$ cat config.mk
export PLATFORM = ihp-sg13g2
export DESIGN_NAME = sbus_mem_req
export DESIGN_NICKNAME = d
export VERILOG_FILES = /design/src/rtl/sbus_mem_req.sv
export SDC_FILE = /design/constraint.sdc
export NUM_CORES = 1
export LEC_CHECK = 0
export BUFFER_PORTS_ARGS = -buffer_cell sg13g2_buf_2
export CORE_ASPECT_RATIO = 0.75
export CORE_UTILIZATION = 36
export CTS_BUF_LIST = sg13g2_buf_4
export DETAILED_ROUTE_END_ITERATION = 12
export PLACE_DENSITY = 0.66
export SETUP_SLACK_MARGIN = 0.4
export SKIP_CTS_REPAIR_TIMING = 1
export SLEW_MARGIN = 20
export SYNTH_ARGS = -nofsm -noshare
export SYNTH_HDL_FRONTEND = slang
export SYNTH_SLANG_ARGS = --single-unit
$ cat constraint.sdc
create_clock -name clock -period 1.1 [get_ports clock]
set_input_delay 0.22 -clock clock [delete_from_list [all_inputs] [get_ports clock]]
set_output_delay 0.22 -clock clock [all_outputs]
set_load 0.03 [all_outputs]
$ cat src/rtl/sbus_mem_req.sv
`default_nettype none
// ============================================================================
// Module   : sbus_mem_req
// Brief    : SBUS memory request sequencer. It latches the address, checks
//            parity, runs the ack/data handshake and detects the NXM timeout.
// Revision : 1.0 - initial release
// ============================================================================
module sbus_mem_req #(
  parameter int ACK_TIMEOUT = 64,
  parameter bit CHECK_PAR   = 1'b1
) (
  input  logic        clock,
  input  logic        reset_n,
  input  logic        req,
  input  logic [21:0] pa,
  input  logic        adr_par,
  input  logic        rd,
  input  logic        wr,
  input  logic        quad,
  input  logic        mem_adr_ack,
  input  logic        mem_data_valid,
  output logic        sbus_start,
  output logic [21:0] sbus_adr,
  output logic [3:0]  sbus_rq,
  output logic        sbus_rd,
  output logic        sbus_wr,
  output logic        busy,
  output logic [1:0]  word_idx,
  output logic        done,
  output logic        nxm,
  output logic        par_err
);

  // pa[21:2] carries PA[14:33]; pa[1:0] carries PA[34:35], the word in the quadword.
  localparam int                   c_timer_w    = $clog2(ACK_TIMEOUT + 1);
  localparam logic [c_timer_w-1:0] c_timer_last = c_timer_w'(ACK_TIMEOUT - 1);

  typedef enum logic [2:0] {
    S_IDLE      = 3'd0,
    S_START     = 3'd1,
    S_ADR_WAIT  = 3'd2,
    S_DATA_WAIT = 3'd3,
    S_DONE      = 3'd4,
    S_ERR_NXM   = 3'd5,
    S_ERR_PAR   = 3'd6
  } state_t;

  state_t               r_state;
  logic [c_timer_w-1:0] r_timer;
  logic [19:0]          r_adr_hi;
  logic [1:0]           r_word;
  logic [3:0]           r_rq;
  logic                 r_rd;
  logic                 r_wr;
  logic                 r_start;
  logic                 r_busy;
  logic                 r_done;
  logic                 r_nxm;
  logic                 r_par_err;

  logic                 w_par_ok;
  logic                 w_expire;
  logic [3:0]           w_first_bit;
  logic [3:0]           w_rq_left;
  logic [c_timer_w-1:0] w_timer_inc;

  assign w_par_ok    = !CHECK_PAR || (^{pa[21:2], adr_par});
  assign w_expire    = (r_timer == c_timer_last);
  assign w_first_bit = 4'b0001 << pa[1:0];
  assign w_rq_left   = r_rq & ~(4'b0001 << r_word);
  assign w_timer_inc = r_timer + c_timer_w'(1);

  // The timer counts clocks since sbus_start rose, so START already counts one.
  always_ff @(posedge clock or negedge reset_n) begin
    if (!reset_n) begin
      r_state   <= S_IDLE;
      r_timer   <= '0;
      r_adr_hi  <= '0;
      r_word    <= '0;
      r_rq      <= '0;
      r_rd      <= 1'b0;
      r_wr      <= 1'b0;
      r_start   <= 1'b0;
      r_busy    <= 1'b0;
      r_done    <= 1'b0;
      r_nxm     <= 1'b0;
      r_par_err <= 1'b0;
    end else begin
      r_done    <= 1'b0;
      r_nxm     <= 1'b0;
      r_par_err <= 1'b0;
      case (r_state)
        S_IDLE: begin
          if (req && (rd || wr)) begin
            r_adr_hi <= pa[21:2];
            r_word   <= pa[1:0];
            r_rd     <= rd;
            r_wr     <= wr;
            r_busy   <= 1'b1;
            r_timer  <= '0;
            if (w_par_ok) begin
              r_rq    <= quad ? 4'b1111 : w_first_bit;
              r_start <= 1'b1;
              r_state <= S_START;
            end else begin
              r_rq      <= '0;
              r_par_err <= 1'b1;
              r_state   <= S_ERR_PAR;
            end
          end
        end
        S_START: begin
          r_timer <= w_timer_inc;
          r_state <= S_ADR_WAIT;
        end
        S_ADR_WAIT: begin
          if (mem_adr_ack) begin
            r_start <= 1'b0;
            r_timer <= '0;
            r_state <= S_DATA_WAIT;
          end else if (w_expire) begin
            r_start <= 1'b0;
            r_rq    <= '0;
            r_nxm   <= 1'b1;
            r_state <= S_ERR_NXM;
          end else begin
            r_timer <= w_timer_inc;
          end
        end
        S_DATA_WAIT: begin
          // Data takes priority over a coincident timer expiry.
          if (mem_data_valid) begin
            r_rq    <= w_rq_left;
            r_word  <= r_word + 2'd1;
            r_timer <= '0;
            if (w_rq_left == 4'b0000) begin
              r_done  <= 1'b1;
              r_state <= S_DONE;
            end
          end else if (w_expire) begin
            r_rq    <= '0;
            r_nxm   <= 1'b1;
            r_state <= S_ERR_NXM;
          end else begin
            r_timer <= w_timer_inc;
          end
        end
        S_DONE, S_ERR_NXM, S_ERR_PAR: begin
          r_busy  <= 1'b0;
          r_state <= S_IDLE;
        end
        default: begin
          r_busy  <= 1'b0;
          r_start <= 1'b0;
          r_state <= S_IDLE;
        end
      endcase
    end
  end

  assign sbus_start = r_start;
  assign sbus_adr   = {r_adr_hi, r_word};
  assign sbus_rq    = r_rq;
  assign sbus_rd    = r_rd;
  assign sbus_wr    = r_wr;
  assign busy       = r_busy;
  assign word_idx   = r_word;
  assign done       = r_done;
  assign nxm        = r_nxm;
  assign par_err    = r_par_err;

endmodule
`default_nettype wire
$ cat ihp-sg13g2_excerpts/config.mk
# Excerpt of ihp-sg13g2/config.mk
# The design's config.mk overrides what is set with ?=.
export DONT_USE_CELLS += \
sg13g2_lgcp_1 \
sg13g2_sighold \
sg13g2_slgcp_1 \
sg13g2_dfrbp_2
export CORE_MARGIN ?= 17.5
export PLACE_DENSITY ?= 0.65
export MIN_ROUTING_LAYER    ?= Metal2
export MAX_ROUTING_LAYER    ?= Metal5
$ cat ihp-sg13g2_excerpts/tech.lef
# Excerpt of ihp-sg13g2/lef/sg13g2_tech.lef
LAYER Metal1
  TYPE ROUTING ;
  DIRECTION HORIZONTAL ;
  PITCH 0.42 ;
  WIDTH 0.16 ;
END Metal1
LAYER Metal2
  TYPE ROUTING ;
  DIRECTION VERTICAL ;
  PITCH 0.48 ;
  WIDTH 0.20 ;
END Metal2
LAYER Metal3
  TYPE ROUTING ;
  DIRECTION HORIZONTAL ;
  PITCH 0.42 ;
  WIDTH 0.20 ;
END Metal3
LAYER Metal4
  TYPE ROUTING ;
  DIRECTION VERTICAL ;
  PITCH 0.48 ;
  WIDTH 0.20 ;
END Metal4
LAYER Metal5
  TYPE ROUTING ;
  DIRECTION HORIZONTAL ;
  PITCH 0.42 ;
  WIDTH 0.20 ;
END Metal5
# Excerpt of ihp-sg13g2/lef/sg13g2_stdcell.lef
SITE CoreSite
  CLASS CORE ;
  SIZE 0.48 BY 3.78 ;
END CoreSite
$ cat ihp-sg13g2_excerpts/setRC.tcl
# Excerpt of ihp-sg13g2/setRC.tcl
# Resistance in kohm and capacitance in pF, per um of wire. Final timing uses extracted values instead.
set_layer_rc -layer Metal2 -resistance 2.53519E-03 -capacitance 1.69121E-04
set_layer_rc -layer Metal3 -resistance 1.54329E-03 -capacitance 1.82832E-04
set_layer_rc -layer Metal4 -resistance 6.31424E-04 -capacitance 1.66454E-04
set_layer_rc -layer Metal5 -resistance 6.84051E-04 -capacitance 8.57431E-05
set_wire_rc -signal -resistance 2.07259E-03 -capacitance 1.73072E-04
set_wire_rc -clock -resistance 2.48603E-03 -capacitance 1.44812E-04
$ cat ihp-sg13g2_excerpts/cells.lib
/* An excerpt, not the whole library; the values are those that the flow read. Cells: for some kinds
   of gate, the type with the most total area after synthesis of the first run. Some cells of the
   worst setup path after synthesis of the first run are included. Delay tables are given for some
   arcs of that path, cut to the rows and columns near its slews and loads. Of an arc's conditions,
   only those that set its delay on the path are kept. Everything else is left out. */
/* ihp-sg13g2/lib/sg13g2_stdcell_typ_1p20V_25C.lib */
library (sg13g2_stdcell_typ_1p20V_25C) {
  delay_model : table_lookup;
  capacitive_load_unit (1,pf);
  leakage_power_unit : "1pW";
  time_unit : "1ns";
  voltage_unit : "1V";
  input_threshold_pct_fall : 50;
  input_threshold_pct_rise : 50;
  nom_temperature : 25;
  nom_voltage : 1.2;
  output_threshold_pct_fall : 50;
  output_threshold_pct_rise : 50;
  slew_lower_threshold_pct_fall : 20;
  slew_lower_threshold_pct_rise : 20;
  slew_upper_threshold_pct_fall : 80;
  slew_upper_threshold_pct_rise : 80;
  operating_conditions (sg13g2_stdcell_typ_1p20V_25C) {
    process : 1;
    temperature : 25;
    voltage : 1.2;
  }
  lu_table_template (TIMING_DELAY_7x7ds1) {
    variable_1 : input_net_transition;
    variable_2 : total_output_net_capacitance;
  }
  cell (sg13g2_buf_1) {
    area : 7.2576;
    pin (X) {
      direction : "output";
      function : "A";
      max_capacitance : 0.3;
      timing () {
        related_pin : "A";
        timing_sense : positive_unate;
        timing_type : combinational;
        cell_rise (TIMING_DELAY_7x7ds1) {
          index_1 ("0.0186, 0.0966, 0.174, 0.3294");
          index_2 ("0.0234, 0.039, 0.0648");
          values ( \
            "0.115315, 0.158891, 0.230819", \
            "0.149228, 0.192875, 0.26469", \
            "0.170779, 0.214343, 0.286279", \
            "0.202704, 0.246186, 0.317797" \
          );
        }
      }
    }
    pin (A) {
      direction : "input";
      capacitance : 0.00226339;
    }
  }
  cell (sg13g2_dfrbpq_1) {
    area : 48.9888;
    cell_leakage_power : 510.516;
    pin (Q) {
      direction : "output";
      function : "IQ";
      max_capacitance : 0.3;
    }
    pin (CLK) {
      direction : "input";
      capacitance : 0.00276968;
    }
    pin (D) {
      direction : "input";
      capacitance : 0.00141962;
    }
    pin (RESET_B) {
      direction : "input";
      capacitance : 0.00508666;
    }
    ff (IQ,IQN) {
      clear : "RESET_B'";
      clocked_on : "CLK";
      next_state : "D";
    }
  }
  cell (sg13g2_mux2_1) {
    area : 18.144;
    cell_leakage_power : 246.339;
    pin (X) {
      direction : "output";
      function : "(!S*A0)+(S*A1)";
      max_capacitance : 0.3;
    }
    pin (A0) {
      direction : "input";
      capacitance : 0.00278055;
    }
    pin (A1) {
      direction : "input";
      capacitance : 0.00288461;
    }
    pin (S) {
      direction : "input";
      capacitance : 0.00505031;
    }
  }
  cell (sg13g2_mux2_2) {
    area : 19.9584;
    pin (X) {
      direction : "output";
      function : "(!S*A0)+(S*A1)";
      max_capacitance : 0.6;
      timing () {
        related_pin : "S";
        timing_sense : negative_unate;
        timing_type : combinational;
        when : "(A0 * !A1)";
        cell_fall (TIMING_DELAY_7x7ds1) {
          index_1 ("0.0966, 0.174, 0.3294");
          index_2 ("0.001, 0.0468, 0.078");
          values ( \
            "0.193317, 0.272163, 0.310003", \
            "0.214624, 0.293276, 0.331283", \
            "0.245266, 0.323874, 0.36169" \
          );
        }
      }
    }
    pin (A0) {
      direction : "input";
      capacitance : 0.00277208;
    }
    pin (A1) {
      direction : "input";
      capacitance : 0.00287527;
    }
    pin (S) {
      direction : "input";
      capacitance : 0.00504218;
    }
  }
  cell (sg13g2_nand2b_1) {
    area : 9.072;
    pin (Y) {
      direction : "output";
      function : "!(!A_N*B)";
      max_capacitance : 0.3;
      timing () {
        related_pin : "A_N";
        timing_sense : positive_unate;
        timing_type : combinational;
        cell_rise (TIMING_DELAY_7x7ds1) {
          index_1 ("0.0966, 0.174");
          index_2 ("0.001, 0.0234");
          values ( \
            "0.0854411, 0.151485", \
            "0.106475, 0.173123" \
          );
        }
      }
    }
    pin (A_N) {
      direction : "input";
      capacitance : 0.00224218;
    }
    pin (B) {
      direction : "input";
      capacitance : 0.00302537;
    }
  }
  cell (sg13g2_o21ai_1) {
    area : 9.072;
    cell_leakage_power : 126.64;
    pin (Y) {
      direction : "output";
      function : "!((A1+A2)*B1)";
      max_capacitance : 0.3;
      timing () {
        related_pin : "A1";
        timing_sense : negative_unate;
        timing_type : combinational;
        cell_rise (TIMING_DELAY_7x7ds1) {
          index_1 ("0.0186, 0.0966");
          index_2 ("0.001, 0.0234");
          values ( \
            "0.0668415, 0.223627", \
            "0.0953483, 0.256032" \
          );
        }
      }
    }
    pin (A1) {
      direction : "input";
      capacitance : 0.00337155;
    }
    pin (A2) {
      direction : "input";
      capacitance : 0.0033406;
    }
    pin (B1) {
      direction : "input";
      capacitance : 0.00320963;
    }
  }
  cell (sg13g2_xnor2_1) {
    area : 14.5152;
    cell_leakage_power : 194.767;
    pin (Y) {
      direction : "output";
      function : "!(A^B)";
      max_capacitance : 0.3;
    }
    pin (A) {
      direction : "input";
      capacitance : 0.00562179;
    }
    pin (B) {
      direction : "input";
      capacitance : 0.00508831;
    }
  }
}
# After elaboration in Yosys (flattened, before gate mapping)
# Index checks and enable logic that the tools add are counted.
# word_totals
regBits	43
in_bits	31
wordCells	89
# classes
add_sub_neg	2
n_eq_ne	13
shifts	2
mux	39
n_bitwise	4
reduce_logical	17
# ops
operator	count
$mux 7	4
$pmux 7 s4	1
$mux 4	6
$reduce_xor 21->1	1
$mux 3	6
$mux 1	14
$pmux 3 s4	1
$pmux 4 s3	1
$eq 3x3->1 const B	3
$ne 2x2->1 const B	4
$reduce_and 2->1	4
$shl 1x2->4 const A	2
$add 7x1->7 const B	1
$eq 7x6->1 const B	1
$eq 3x2->1 const B	2
$ne 3x3->1 const B	2
$reduce_and 3->1	2
$reduce_or 5->1	1
$and 4x4->4	1
$logic_not 4->1	1
$mux 2	2
$not 4->4	1
$pmux 1 s2	2
$pmux 2 s2	1
other kinds (12)	13

# Longest topological paths before layout
# Gate-level depths: netlist of the first run.
# logic_depth
ltp_word	7
mapped_depth	7

# Least setup slack after synthesis of the first run
# OpenSTA, ideal clock, no wires.
# synth_path
kind	input to register
start	input port rd
end	register r_adr_hi[19]
setup_ps	123
t_arrival_ps	1090
path_slack_ps	-113
stages	6
path_buffers	3
cell_sequence	o21ai_1 -> buf_1 -> nand2b_1 -> buf_1 -> buf_1 -> mux2_2
# synth_between
elab_chain_len	3
# synth_lines
element	line	text
start: declaration	17	input logic rd,
$logic_or 1x1->1	94	if (req && (rd || wr)) begin
$logic_and 1x1->1	94	
$reduce_and 2->1 (no line)	--	
end signal: assignment	95	r_adr_hi <= pa[21:2];
end: declaration	50	logic [19:0] r_adr_hi;
# No other way between the ends.
# A chain may end at the register's enable or synchronous reset.

# Worst setup path in the final report of the first run
# layout_path
start	register r_timer[1]
end	register r_timer[4]
# layout_between
elab_chain_len	4
# layout_lines
element	line	text
start: declaration	49	logic [c_timer_w-1:0] r_timer;
start signal: assignment	113	r_timer <= w_timer_inc;
start signal: assignment	127	r_timer <= w_timer_inc;
start signal: assignment	145	r_timer <= w_timer_inc;
$add 7x1->7 or $eq 7x6->1 (tied branches)	71, 68	
$mux 7	121, 140	
$mux 7, on equally long branches	132, 117	
$pmux 7 s4 *	92	case (r_state)
# Every way passes the cells marked *; elsewhere a longest branch is shown, timed or not.

# Use of the excerpt's cells after synthesis of the first run
# synth_cells_by_type
lib_cell	count	total_area_um2
dfrbpq_1	43	2106.5
mux2_1	23	417.3
xnor2_1	16	232.2
o21ai_1	25	226.8
buf_1	8	58.1
nand2b_1	4	36.3
mux2_2	1	20.0
other types (22)	121	1124.8
total	241	4222.0

# Slew, load and delay along the worst setup path after synthesis of the first run
# OpenSTA, ideal clock, no wires.
# synth_launch
kind	input to register
input_arrival_ns	0.2200
# synth_path_arcs
lib_cell	arc	edge_in_out	input_transition_ns	fanout	load_pF	arc_delay_ns
o21ai_1	A1 -> Y	fall -> rise	0.0000	1	0.0023	0.0690
buf_1	A -> X	rise -> rise	0.0584	8	0.0242	0.1350
nand2b_1	A_N -> Y	rise -> rise	0.1073	1	0.0023	0.0922
buf_1	A -> X	rise -> rise	0.0317	7	0.0237	0.1217
buf_1	A -> X	rise -> rise	0.1047	10	0.0510	0.2284
mux2_2	S -> X	rise -> fall	0.2150	1	0.0014	0.2234
# synth_capture
t_arrival_ns	1.0898
required_time_ns	0.9765
path_slack_ns	-0.1133

==> results of run 1 <==
-- power by group --
part	total, mW	switching (mW)	internal (mW)
Sequential	3.53	0.402	3.13
Clock	0.698	0.378	0.320
Combinational	4.36	1.89	2.47
Total	8.59	2.67	5.91
-- area by class of cell --
class | instances | area [um2]
inverters | 15 | 83.5
clock buffers | 9 | 131
multi-input cells | 174 | 2070
clock inverters | 7 | 38.1
fillers | 567 | 4550
repair buffers | 163 | 2230
flip-flops and latches | 43 | 2180
-- flip-flops by register name (all words and copies together) (netlist names) --
register and flops:
r_adr_hi 20, r_timer 7, sbus_rq 4, r_state 3, word_idx 2, busy 1, done 1, nxm 1
par_err 1, sbus_rd 1, sbus_start 1, sbus_wr 1
-- layout by cell type (no fill, tap or decap), types with 4 or more instances in the layout --
master	n
mux2_1	23
buf_4	14
nor3_2	8
nor2_2	4
o21ai_1	25
or2_1	4
inv_1	21
dfrbpq_2	40
nand2b_1	4
buf_16	5
buf_1	70
nand3_1	10
xnor2_1	16
a21oi_1	9
nor3_1	8
nand2_1	7
xor2_1	6
buf_2	37
nor2_1	11
nand4_1	8
buf_8	46
a22oi_1	4
-- metrics by stage --
step | setup WS (ns) | setup TNS [ns]
6_report | -0.0632 | -0.210
5_1_grt | -0.124 | -1.21
4_1_cts | -0.0258 | -0.133
3_5_place_dp | -0.258 | -2.73
3_3_place_gp | -0.182 | -2.04
2_1_floorplan | -0.0567 | -0.0946
-- routing by layer --
layer / wire length, um / share of wire, % / vias up
Metal4: 406 / 4.0 / 0
Metal5: 0 / 0 / -
Metal1: - / - / 1218
Metal3: 4700 / 46 / 88
Metal2: 5060 / 50 / 1016
-- critical path: cells and delay by family, from the launching register on --
kind / cells / cell delay [ns]
buf+inv: 1 / 0.12
compound gates: 2 / 0.14
simple gates: 3 / 0.58
flops: 1 / 0.19
-- worst max path at each step --
stage,start,endpoint,cells after the start
6_report,r_timer[1]$_DFFE_PN0P_,r_timer[4]$_DFFE_PN0P_,6
2_1_floorplan,pa[15],par_err$_DFF_PN0_,6
5_1_grt,r_timer[4]$_DFFE_PN0P_,r_timer[2]$_DFFE_PN0P_,5
3_5_place_dp,pa[15],sbus_rq[1]$_DFFE_PN0P_,8
4_1_cts,r_timer[2]$_DFFE_PN0P_,sbus_rq[1]$_DFFE_PN0P_,5
3_3_place_gp,pa[12],par_err$_DFF_PN0_,6
-- cell families after synthesis --
logic type,Yosys count
AO/OA/AOI/OAI,44
XOR/XNOR,22
buffers and inverters,24
flip-flops,43
multiplexers,24
AND/OR/NAND/NOR,84
==> impl_metrics.toml, run 1 <==
[die]
die_area_mm2 = 0.0206
die_y_um = 129
taps = 0
io_pins = 66
core_mm2 = 0.0113
die_width_um = 160
rows = 24
floorplan.initialDensity_pct = 37.4

[global_route]
grt-busiest-layer = "Metal2"
antenna_found_initial = 0
grt-ovfl-total = 0
first_global_vias = 2311
metal2_usage_pct = 13.8
grt_max_degree = 9
use_metal4_pct = 0
grt_pass1_wl_um = 14000
metal3_usage_pct = 10.9
grt_use_total_pct = 6.09

[cells_and_area]
drive_gt1_share_pct = 40.1
final_area_mm2 = 0.00673
utilization_pct = 59.7
final-instance-count-excl-fill = 411
nets = 437
area_delta_synth_final_pct = 59.4
n_antenna_cell = 0

[critical_path]
rr_worst_depth = 6
rrSetupSlack_ns = -0.06
path_cells = "nand3_1 -> or3_1 -> nor3_2 -> buf_1 -> o21ai_1 -> a22oi_1"
worstReg2RegStart = "r_timer[1]$_DFFE_PN0P_"
worstReg2RegEnd = "r_timer[4]$_DFFE_PN0P_"
critPathKind = "flop to flop"
cp_slowest_cell = "or3_1"
worstPathMaxFanout = 7
required_ns = 1.21
critPathCaptureType = "flop"
worstPathArrival_ns = 1.27
startpoint_type = "flop"
cpPeakStageDelay_ns = 0.21

[timing]
fin_worst_skew_ns = 0.00531
setup_violations = 7
drv_slew = 0
setup_ws_ns = -0.0632
drv_fanout = 0
post-route-period-util_pct = 106
whs_ns = 0.181
rsz0062_at_grt = "true"
hold_viol_final = 0
maxSlewHeadroom_pct = 91.1
tightestPinTransition_ns = 0.222
fmax_mhz = 860
fin_crit_ns = 1.16

[synth]
yosysTopAreaCell = "dfrbpq_1"
syn_area_mm2 = 0.00422
yosys.cell_count.top_type = "dfrbpq_1"
synth_seq_area_share_pct = 49.9
ys.flop_type = "dfrbpq_1"
synth_compound_area_share_pct = 10.1
syn_avg_cell_area_um2 = 17.5
ys_types = 29
yosys_warnings = 1
synth_top_area_share_pct = 49.9
synth_xor_area_share_pct = 7.56
ys_ff_latch = 43
syn_nets = 272
yosys.area_share.simple_pct = 18.6
syn_inst = 241
synth_comb_area_leader = "simple AND/OR/NAND/NOR gates"
synth_mux_area_share_pct = 10.4
synthTopCellsByCount = "43 x dfrbpq_1, 25 x o21ai_1, 23 x mux2_1"
synthTopCellsByArea = "dfrbpq_1 50%, mux2_1 9.9%, xnor2_1 5.5%"

[detailed_routing]
drc_errors = 0
via_count = 2322
drt-initial-drc-count = 228
routed_wl_um = 10200
wl_per_cell_um = 24.7
drtPass1Iterations = 4
avgViaCountPerCell = 5.65
drtAntennaViolNets = 0

[worst_hold_path]
min_from = "pa[9]"
holdPathStages = 2
worstHoldEndpoint = "r_adr_hi[7]$_DFFE_PN0P_"
hold_path_class = "input pin to flop"

[place]
hpwlAfterDp_um = 7170
port_buffers = 65
routabilityCongestion = 0.549
place_area_mm2 = 0.00539
dp_cells = 364

[status]
status = "finished, violations left"
violations = "negative setup slack"

[cts]
cts_buffer_depth = 2
clk_pin_slew_worst_paths_ns = 0.05
cts_max_level = 3
clock-sinks = 43
cts_buffers = 9
insertion_delay_ns = 0.24
cts_tree = "built"
root_buffer = "buf_4"

[power_and_ir_drop]
power_density_mw_per_mm2 = 1280
peakVddDrop_v = 0.0150
power_mw = 8.59
p_leak_nw = 353

[flow_run]
drv_cap = 0
(Power assumes the default switching activity.)
==> inputs of run 2 (changes only) <==
--- a/config.mk
+++ b/config.mk
@@ -7,6 +7,7 @@
 export LEC_CHECK = 0
 export BUFFER_PORTS_ARGS = -buffer_cell sg13g2_buf_2
 export CORE_ASPECT_RATIO = 0.75
+export CORE_MARGIN = 20
 export CORE_UTILIZATION = 36
 export CTS_BUF_LIST = sg13g2_buf_4
 export DETAILED_ROUTE_END_ITERATION = 12
==> run 2 against run 1 <==
  * The run still ends with negative setup slack unresolved
  * Clock skew is 0.0040 ns higher
  * Largest power group unchanged
  * Non-clock buffer count rose by 5
  * Global-route usage down 0.48 points
  * Final cell count increased by 1.2%
  * Via count shrank 2.6%
  * Design area up 1.2%
  * Die area increased by 7.1%
  * Power shrank 0.17%
  * Hold slack better by 0.012 ns
  * Clock-buffer cell count stayed put
  * Register-to-register slack improved by 0.02 ns
  * Wire length decreased by 0.76%
==> impl_metrics.toml, run 2 (synthesis gave the netlist of run 1 again) <==
[cells_and_area]
largest_reg_flops = 20
nets = 442
drive_gt1_share_pct = 37.5
regMostFlops = "r_adr_hi"
layout_common_cells = "76 x buf_1, 51 x buf_8, 38 x dfrbpq_2"
final_area_mm2 = 0.00681
n_antenna_cell = 0
final_common_cell = "buf_1"
area_delta_synth_final_pct = 61.4

[worst_hold_path]
holdPathStages = 2
min_from = "pa[16]"
worstHoldEndpoint = "r_adr_hi[14]$_DFFE_PN0P_"
hold_path_class = "input pin to flop"

[cts]
cts_max_level = 3
clock-sinks = 43
clk_pin_slew_worst_paths_ns = 0.04
cts_buffer_depth = 2
cts_buffers = 9
insertion_delay_ns = 0.23
cts_tree = "built"
root_buffer = "buf_4"

[detailed_routing]
dr_wl_metal3_um = 4590
top_layer = "Metal5"
wl_per_cell_um = 24.3
routed_wl_um = 10100
dr_wl_metal4_um = 169
drtPass1Iterations = 4
drt-initial-drc-count = 97
metal2_length_um = 5300
via_count = 2262
avgViaCountPerCell = 5.44
drc_errors = 0
drtAntennaViolNets = 0

[global_route]
grt_use_total_pct = 5.61
grt_max_degree = 9
antenna_found_initial = 0
first_global_vias = 2251
grt_pass1_wl_um = 13800
grt-ovfl-total = 0

[timing]
fin_crit_ns = 1.15
drv_fanout = 0
post-route-period-util_pct = 104
rsz0062_at_grt = "true"
tns_ns = -0.230
drv_slew = 0
setup_ws_ns = -0.0453
fmax_mhz = 873
whs_ns = 0.194
tightestPinTransition_ns = 0.225
hold_viol_final = 0
setup_violations = 7
maxSlewHeadroom_pct = 91.0
fin_worst_skew_ns = 0.00932

[die]
core_mm2 = 0.0113
die_width_um = 165
taps = 0
io_pins = 66
floorplan.initialDensity_pct = 37.3
die_y_um = 134
rows = 24
die_area_mm2 = 0.0221

[critical_path]
worstPathMaxFanout = 3
critPathKind = "flop to flop"
worstPathArrival_ns = 1.25
cp_slowest_cell = "dfrbpq_1"
rr_worst_depth = 8
cpPeakStageDelay_ns = 0.19
worstReg2RegEnd = "r_state[0]$_DFFE_PN0P_"
worstReg2RegStart = "r_timer[2]$_DFFE_PN0P_"
startpoint_type = "flop"
cp_common_cell = "nor3_1"
path_cells = "nand3_1 -> buf_2 -> or3_1 -> buf_1 -> a21oi_2 -> or2_1 -> nor3_1 -> nor3_1"
required_ns = 1.20
critPathCaptureType = "flop"
rrSetupSlack_ns = -0.05

[place]
routabilityCongestion = 0.553
pre_cts_ws_ns = -0.198
place_area_mm2 = 0.00550
port_buffers = 65
hpwlAfterDp_um = 7290

[status]
status = "finished, violations left"
violations = "negative setup slack"

[power_and_ir_drop]
p_leak_nw = 348
power_density_mw_per_mm2 = 1260
peakVddDrop_v = 0.0177

[flow_run]
drv_cap = 0
## run 2: changes by cell type in the layout (fill, tap and decap cells not counted), sizes merged
cell  delta
buf      +5
## run 2: cell type report
class	count	area [um2]
fillers	584	4510
repair buffers	168	2360
flip-flops and latches	43	2180
multi-input cells	174	2020
clock buffers	9	131
inverters	15	83.5
clock inverters	7	38.1
## run 2: worst max-delay path by stage
stage                                  from                      to  slack (ns)  depth (start not counted)
floorplan                            pa[15]       par_err$_DFF_PN0_       -0.06                          6
global placement                     pa[10]  r_state[1]$_DFFE_PN0P_       -0.17                          8
detailed placement                   pa[15]  sbus_rq[0]$_DFFE_PN0P_       -0.20                          8
CTS                 word_idx[1]$_DFFE_PN0P_  r_state[2]$_DFFE_PN0P_       -0.05                          7
global route         r_timer[1]$_DFFE_PN0P_  r_timer[2]$_DFFE_PN0P_       -0.12                          6
finish               r_timer[2]$_DFFE_PN0P_  r_state[0]$_DFFE_PN0P_       -0.05                          8
## run 2: stage by stage
step / total power [mW] / std cells / utilization [%]
after detailed placement: 6.43 / 376 / 48.5
final: 8.57 / 416 / 60.2
after CTS: 7.11 / 392 / 50.0
after global routing: 8.98 / 416 / 60.2
after floorplan: 5.28 / 241 / -
after global placement: 6.38 / 376 / 48.5
## run 2: critical path: cells and delay by family (launching register included)
kind	cells	cell delay (ns)
and+or+nand+nor	5	0.56
buffers and inverters	2	0.19
AOI/OAI and AO/OA	1	0.08
DFF	1	0.19
## run 2: layer usage
layer,up-vias,track usage [%]
Metal1,1230,-
Metal2,979,12.2
Metal3,51,10.4
Metal4,2,0
Metal5,-,0
## run 2: where the power goes
part | total, mW | internal [mW] | switching, mW
logic | 4.39 | 2.54 | 1.85
registers | 3.51 | 3.12 | 0.381
clock network | 0.677 | 0.320 | 0.357
total | 8.57 | 5.98 | 2.59
==> inputs of run 3 (changes only) <==
--- a/config.mk
+++ b/config.mk
@@ -11,9 +11,7 @@
 export CORE_UTILIZATION = 36
 export CTS_BUF_LIST = sg13g2_buf_4
 export DETAILED_ROUTE_END_ITERATION = 12
-export PLACE_DENSITY = 0.66
-export SETUP_SLACK_MARGIN = 0.4
-export SKIP_CTS_REPAIR_TIMING = 1
+export PLACE_DENSITY = 0.64
 export SLEW_MARGIN = 20
 export SYNTH_ARGS = -nofsm -noshare
 export SYNTH_HDL_FRONTEND = slang
==> constraint.sdc (replaced) <==
create_clock -name clock -period 1.4 [get_ports clock]
set_input_delay 0.28 -clock clock [delete_from_list [all_inputs] [get_ports clock]]
set_output_delay 0.28 -clock clock [all_outputs]
set_load 0.03 [all_outputs]
==> run 3 against run 2 <==
  * The run now ends clean
  * Wire length decreased by 14%
  * Power decreased by 38%
  * Register-to-register slack improved by 0.17 ns
==> impl_metrics.toml, run 3 (synthesis gave the netlist of run 1 again) <==
[cells_and_area]
regMostFlops = "r_adr_hi"
nets = 369
largest_reg_flops = 20
n_antenna_cell = 0
fillers = 689
drive_gt1_share_pct = 25.5
area_delta_synth_final_pct = 23.6
final_common_cell = "buf_2"
layout_common_cells = "69 x buf_2, 43 x dfrbpq_1, 25 x o21ai_1"
final_area_mm2 = 0.00522

[timing]
drv_fanout = 0
post-route-period-util_pct = 90.9
maxSlewHeadroom_pct = 86.4
tightestPinTransition_ns = 0.341
fin_worst_skew_ns = 0.00473
setup_violations = 0
hold_viol_final = 0
rsz0062_at_grt = "false"
fmax_mhz = 786
fin_crit_ns = 1.27
drv_slew = 0

[critical_path]
critPathKind = "flop to flop"
critPathCaptureType = "flop"
required_ns = 1.52
worstPathArrival_ns = 1.39
path_cells = "buf_1 -> buf_1 -> o21ai_1 -> nor2_1 -> o21ai_1 -> nand2_1 -> a21o_1"
worstPathMaxFanout = 8
cpPeakStageDelay_ns = 0.27
startpoint_type = "flop"
cp_slowest_cell = "nor2_1"

[cts]
clk_pin_slew_worst_paths_ns = 0.05
cts_buffer_depth = 2
cts_setup_buffers = 0
clock-sinks = 43
cts_tree = "built"
cts_max_level = 3
insertion_delay_ns = 0.23
cts_buffers = 9
root_buffer = "buf_4"

[detailed_routing]
metal2_length_um = 4030
drtAntennaViolNets = 0
drtPass1Iterations = 4
drc_errors = 0
via_count = 2022
avgViaCountPerCell = 5.93
dr_wl_metal4_um = 152
wl_per_cell_um = 25.5
dr_wl_metal3_um = 4520
drt-initial-drc-count = 112
routed_wl_um = 8710

[place]
routabilityCongestion = 0.552
port_buffers = 65
hpwlAfterDp_um = 7110
place_area_mm2 = 0.00505

[worst_hold_path]
hold_path_class = "input pin to flop"

[global_route]
antenna_found_initial = 0
grt_use_total_pct = 5.46
grt_pass1_wl_um = 13400
grt_max_degree = 9
grt-ovfl-total = 0
first_global_vias = 2178

[die]
taps = 0
io_pins = 66
core_mm2 = 0.0113
die_area_mm2 = 0.0221
floorplan.initialDensity_pct = 37.3
die_y_um = 134
die_width_um = 165
rows = 24

[flow_run]
drv_cap = 0

[status]
status = "completed"

[power_and_ir_drop]
power_mw = 5.34
peakVddDrop_v = 0.0204
power_density_mw_per_mm2 = 1020
p_leak_nw = 408
[run 3: cell types whose count changed in the layout (fill, tap and decap cells not counted), moves of 3 or more]
cell      previous run  this run
buf_1               76        21
buf_16               6         0
buf_2               32        69
buf_4               12         9
buf_8               51         5
dfrbpq_1             5        43
dfrbpq_2            38         0
nor2_1               9        15
nor2_2               6         0
nor3_1              11        14
nor3_2               5         2
[run 3: worst paths after layout]
check	slack, ns	depth (start not counted)	endpoint	startpoint
max in group asynchronous	0.66	3	sbus_wr$_DFFE_PN0P_	reset_n
hold reg to reg	0.30	2	r_timer[4]$_DFFE_PN0P_	r_timer[4]$_DFFE_PN0P_
min in group asynchronous	0.27	1	done$_DFF_PN0_	reset_n
setup reg to reg	0.13	7	r_timer[6]$_DFFE_PN0P_	r_state[0]$_DFFE_PN0P_
hold / removal	0.25	2	r_adr_hi[7]$_DFFE_PN0P_	pa[9]
setup / recovery	0.13	7	r_timer[6]$_DFFE_PN0P_	r_state[0]$_DFFE_PN0P_
[run 3: where the power goes]
group          internal [mW]  total, mW  switching, mW
Combinational          0.950       2.23           1.28
Clock                  0.247      0.523          0.276
Sequential              2.36       2.59          0.223
Total                   3.56       5.34           1.78
[run 3: routing by layer]
| layer | vias to the layer above | part of all wire, % | track usage (%) |
|---|---|---|---|
| Metal5 | - | 0 | 0 |
| Metal4 | 0 | 1.7 | 0 |
| Metal3 | 37 | 52 | 10.5 |
| Metal2 | 906 | 46 | 11.4 |
| Metal1 | 1079 | - | - |
[run 3: per-stage QoR]
stage / setup slack, ns / std cells / setup TNS, ns / hold WS, ns / utilization (%)
final: 0.128 / 341 / 0 / 0.249 / 46.1
after global routing: 0.0168 / 341 / 0 / 0.223 / 46.1
after CTS: 0.153 / 341 / 0 / 0.234 / 46.0
after detailed placement: -0.0391 / 327 / -0.184 / 0.295 / 44.6
after global placement: -0.0129 / 327 / -0.0129 / 0.285 / 44.6
after floorplan: 0.127 / 241 / 0 / 0.273 / -
[run 3: worst max-delay path: cells and delay by family (launching register included)]
| kind | cells | cell delay, ns |
|---|---|---|
| AND/OR/NAND/NOR | 2 | 0.32 |
| flip-flops | 1 | 0.25 |
| buffers and inverters | 2 | 0.30 |
| AO/OA/AOI/OAI | 3 | 0.28 |
[run 3: what timing repair did]
item                       CTS  global route
gates resized for setup      0             1
hold endpoints to repair     0             0
setup endpoints to repair    0             4
hold buffers                 0             0
[run 3: final cells by class]
cell class,instances,area [um2],area share (%)
clock inverter,5,27.2,0.521
inverter,15,81.6,1.56
multi-input combinational,174,1980,37.9
clock buffer,9,131,2.50
sequential,43,2110,40.4
timing repair buffer,95,896,17.2
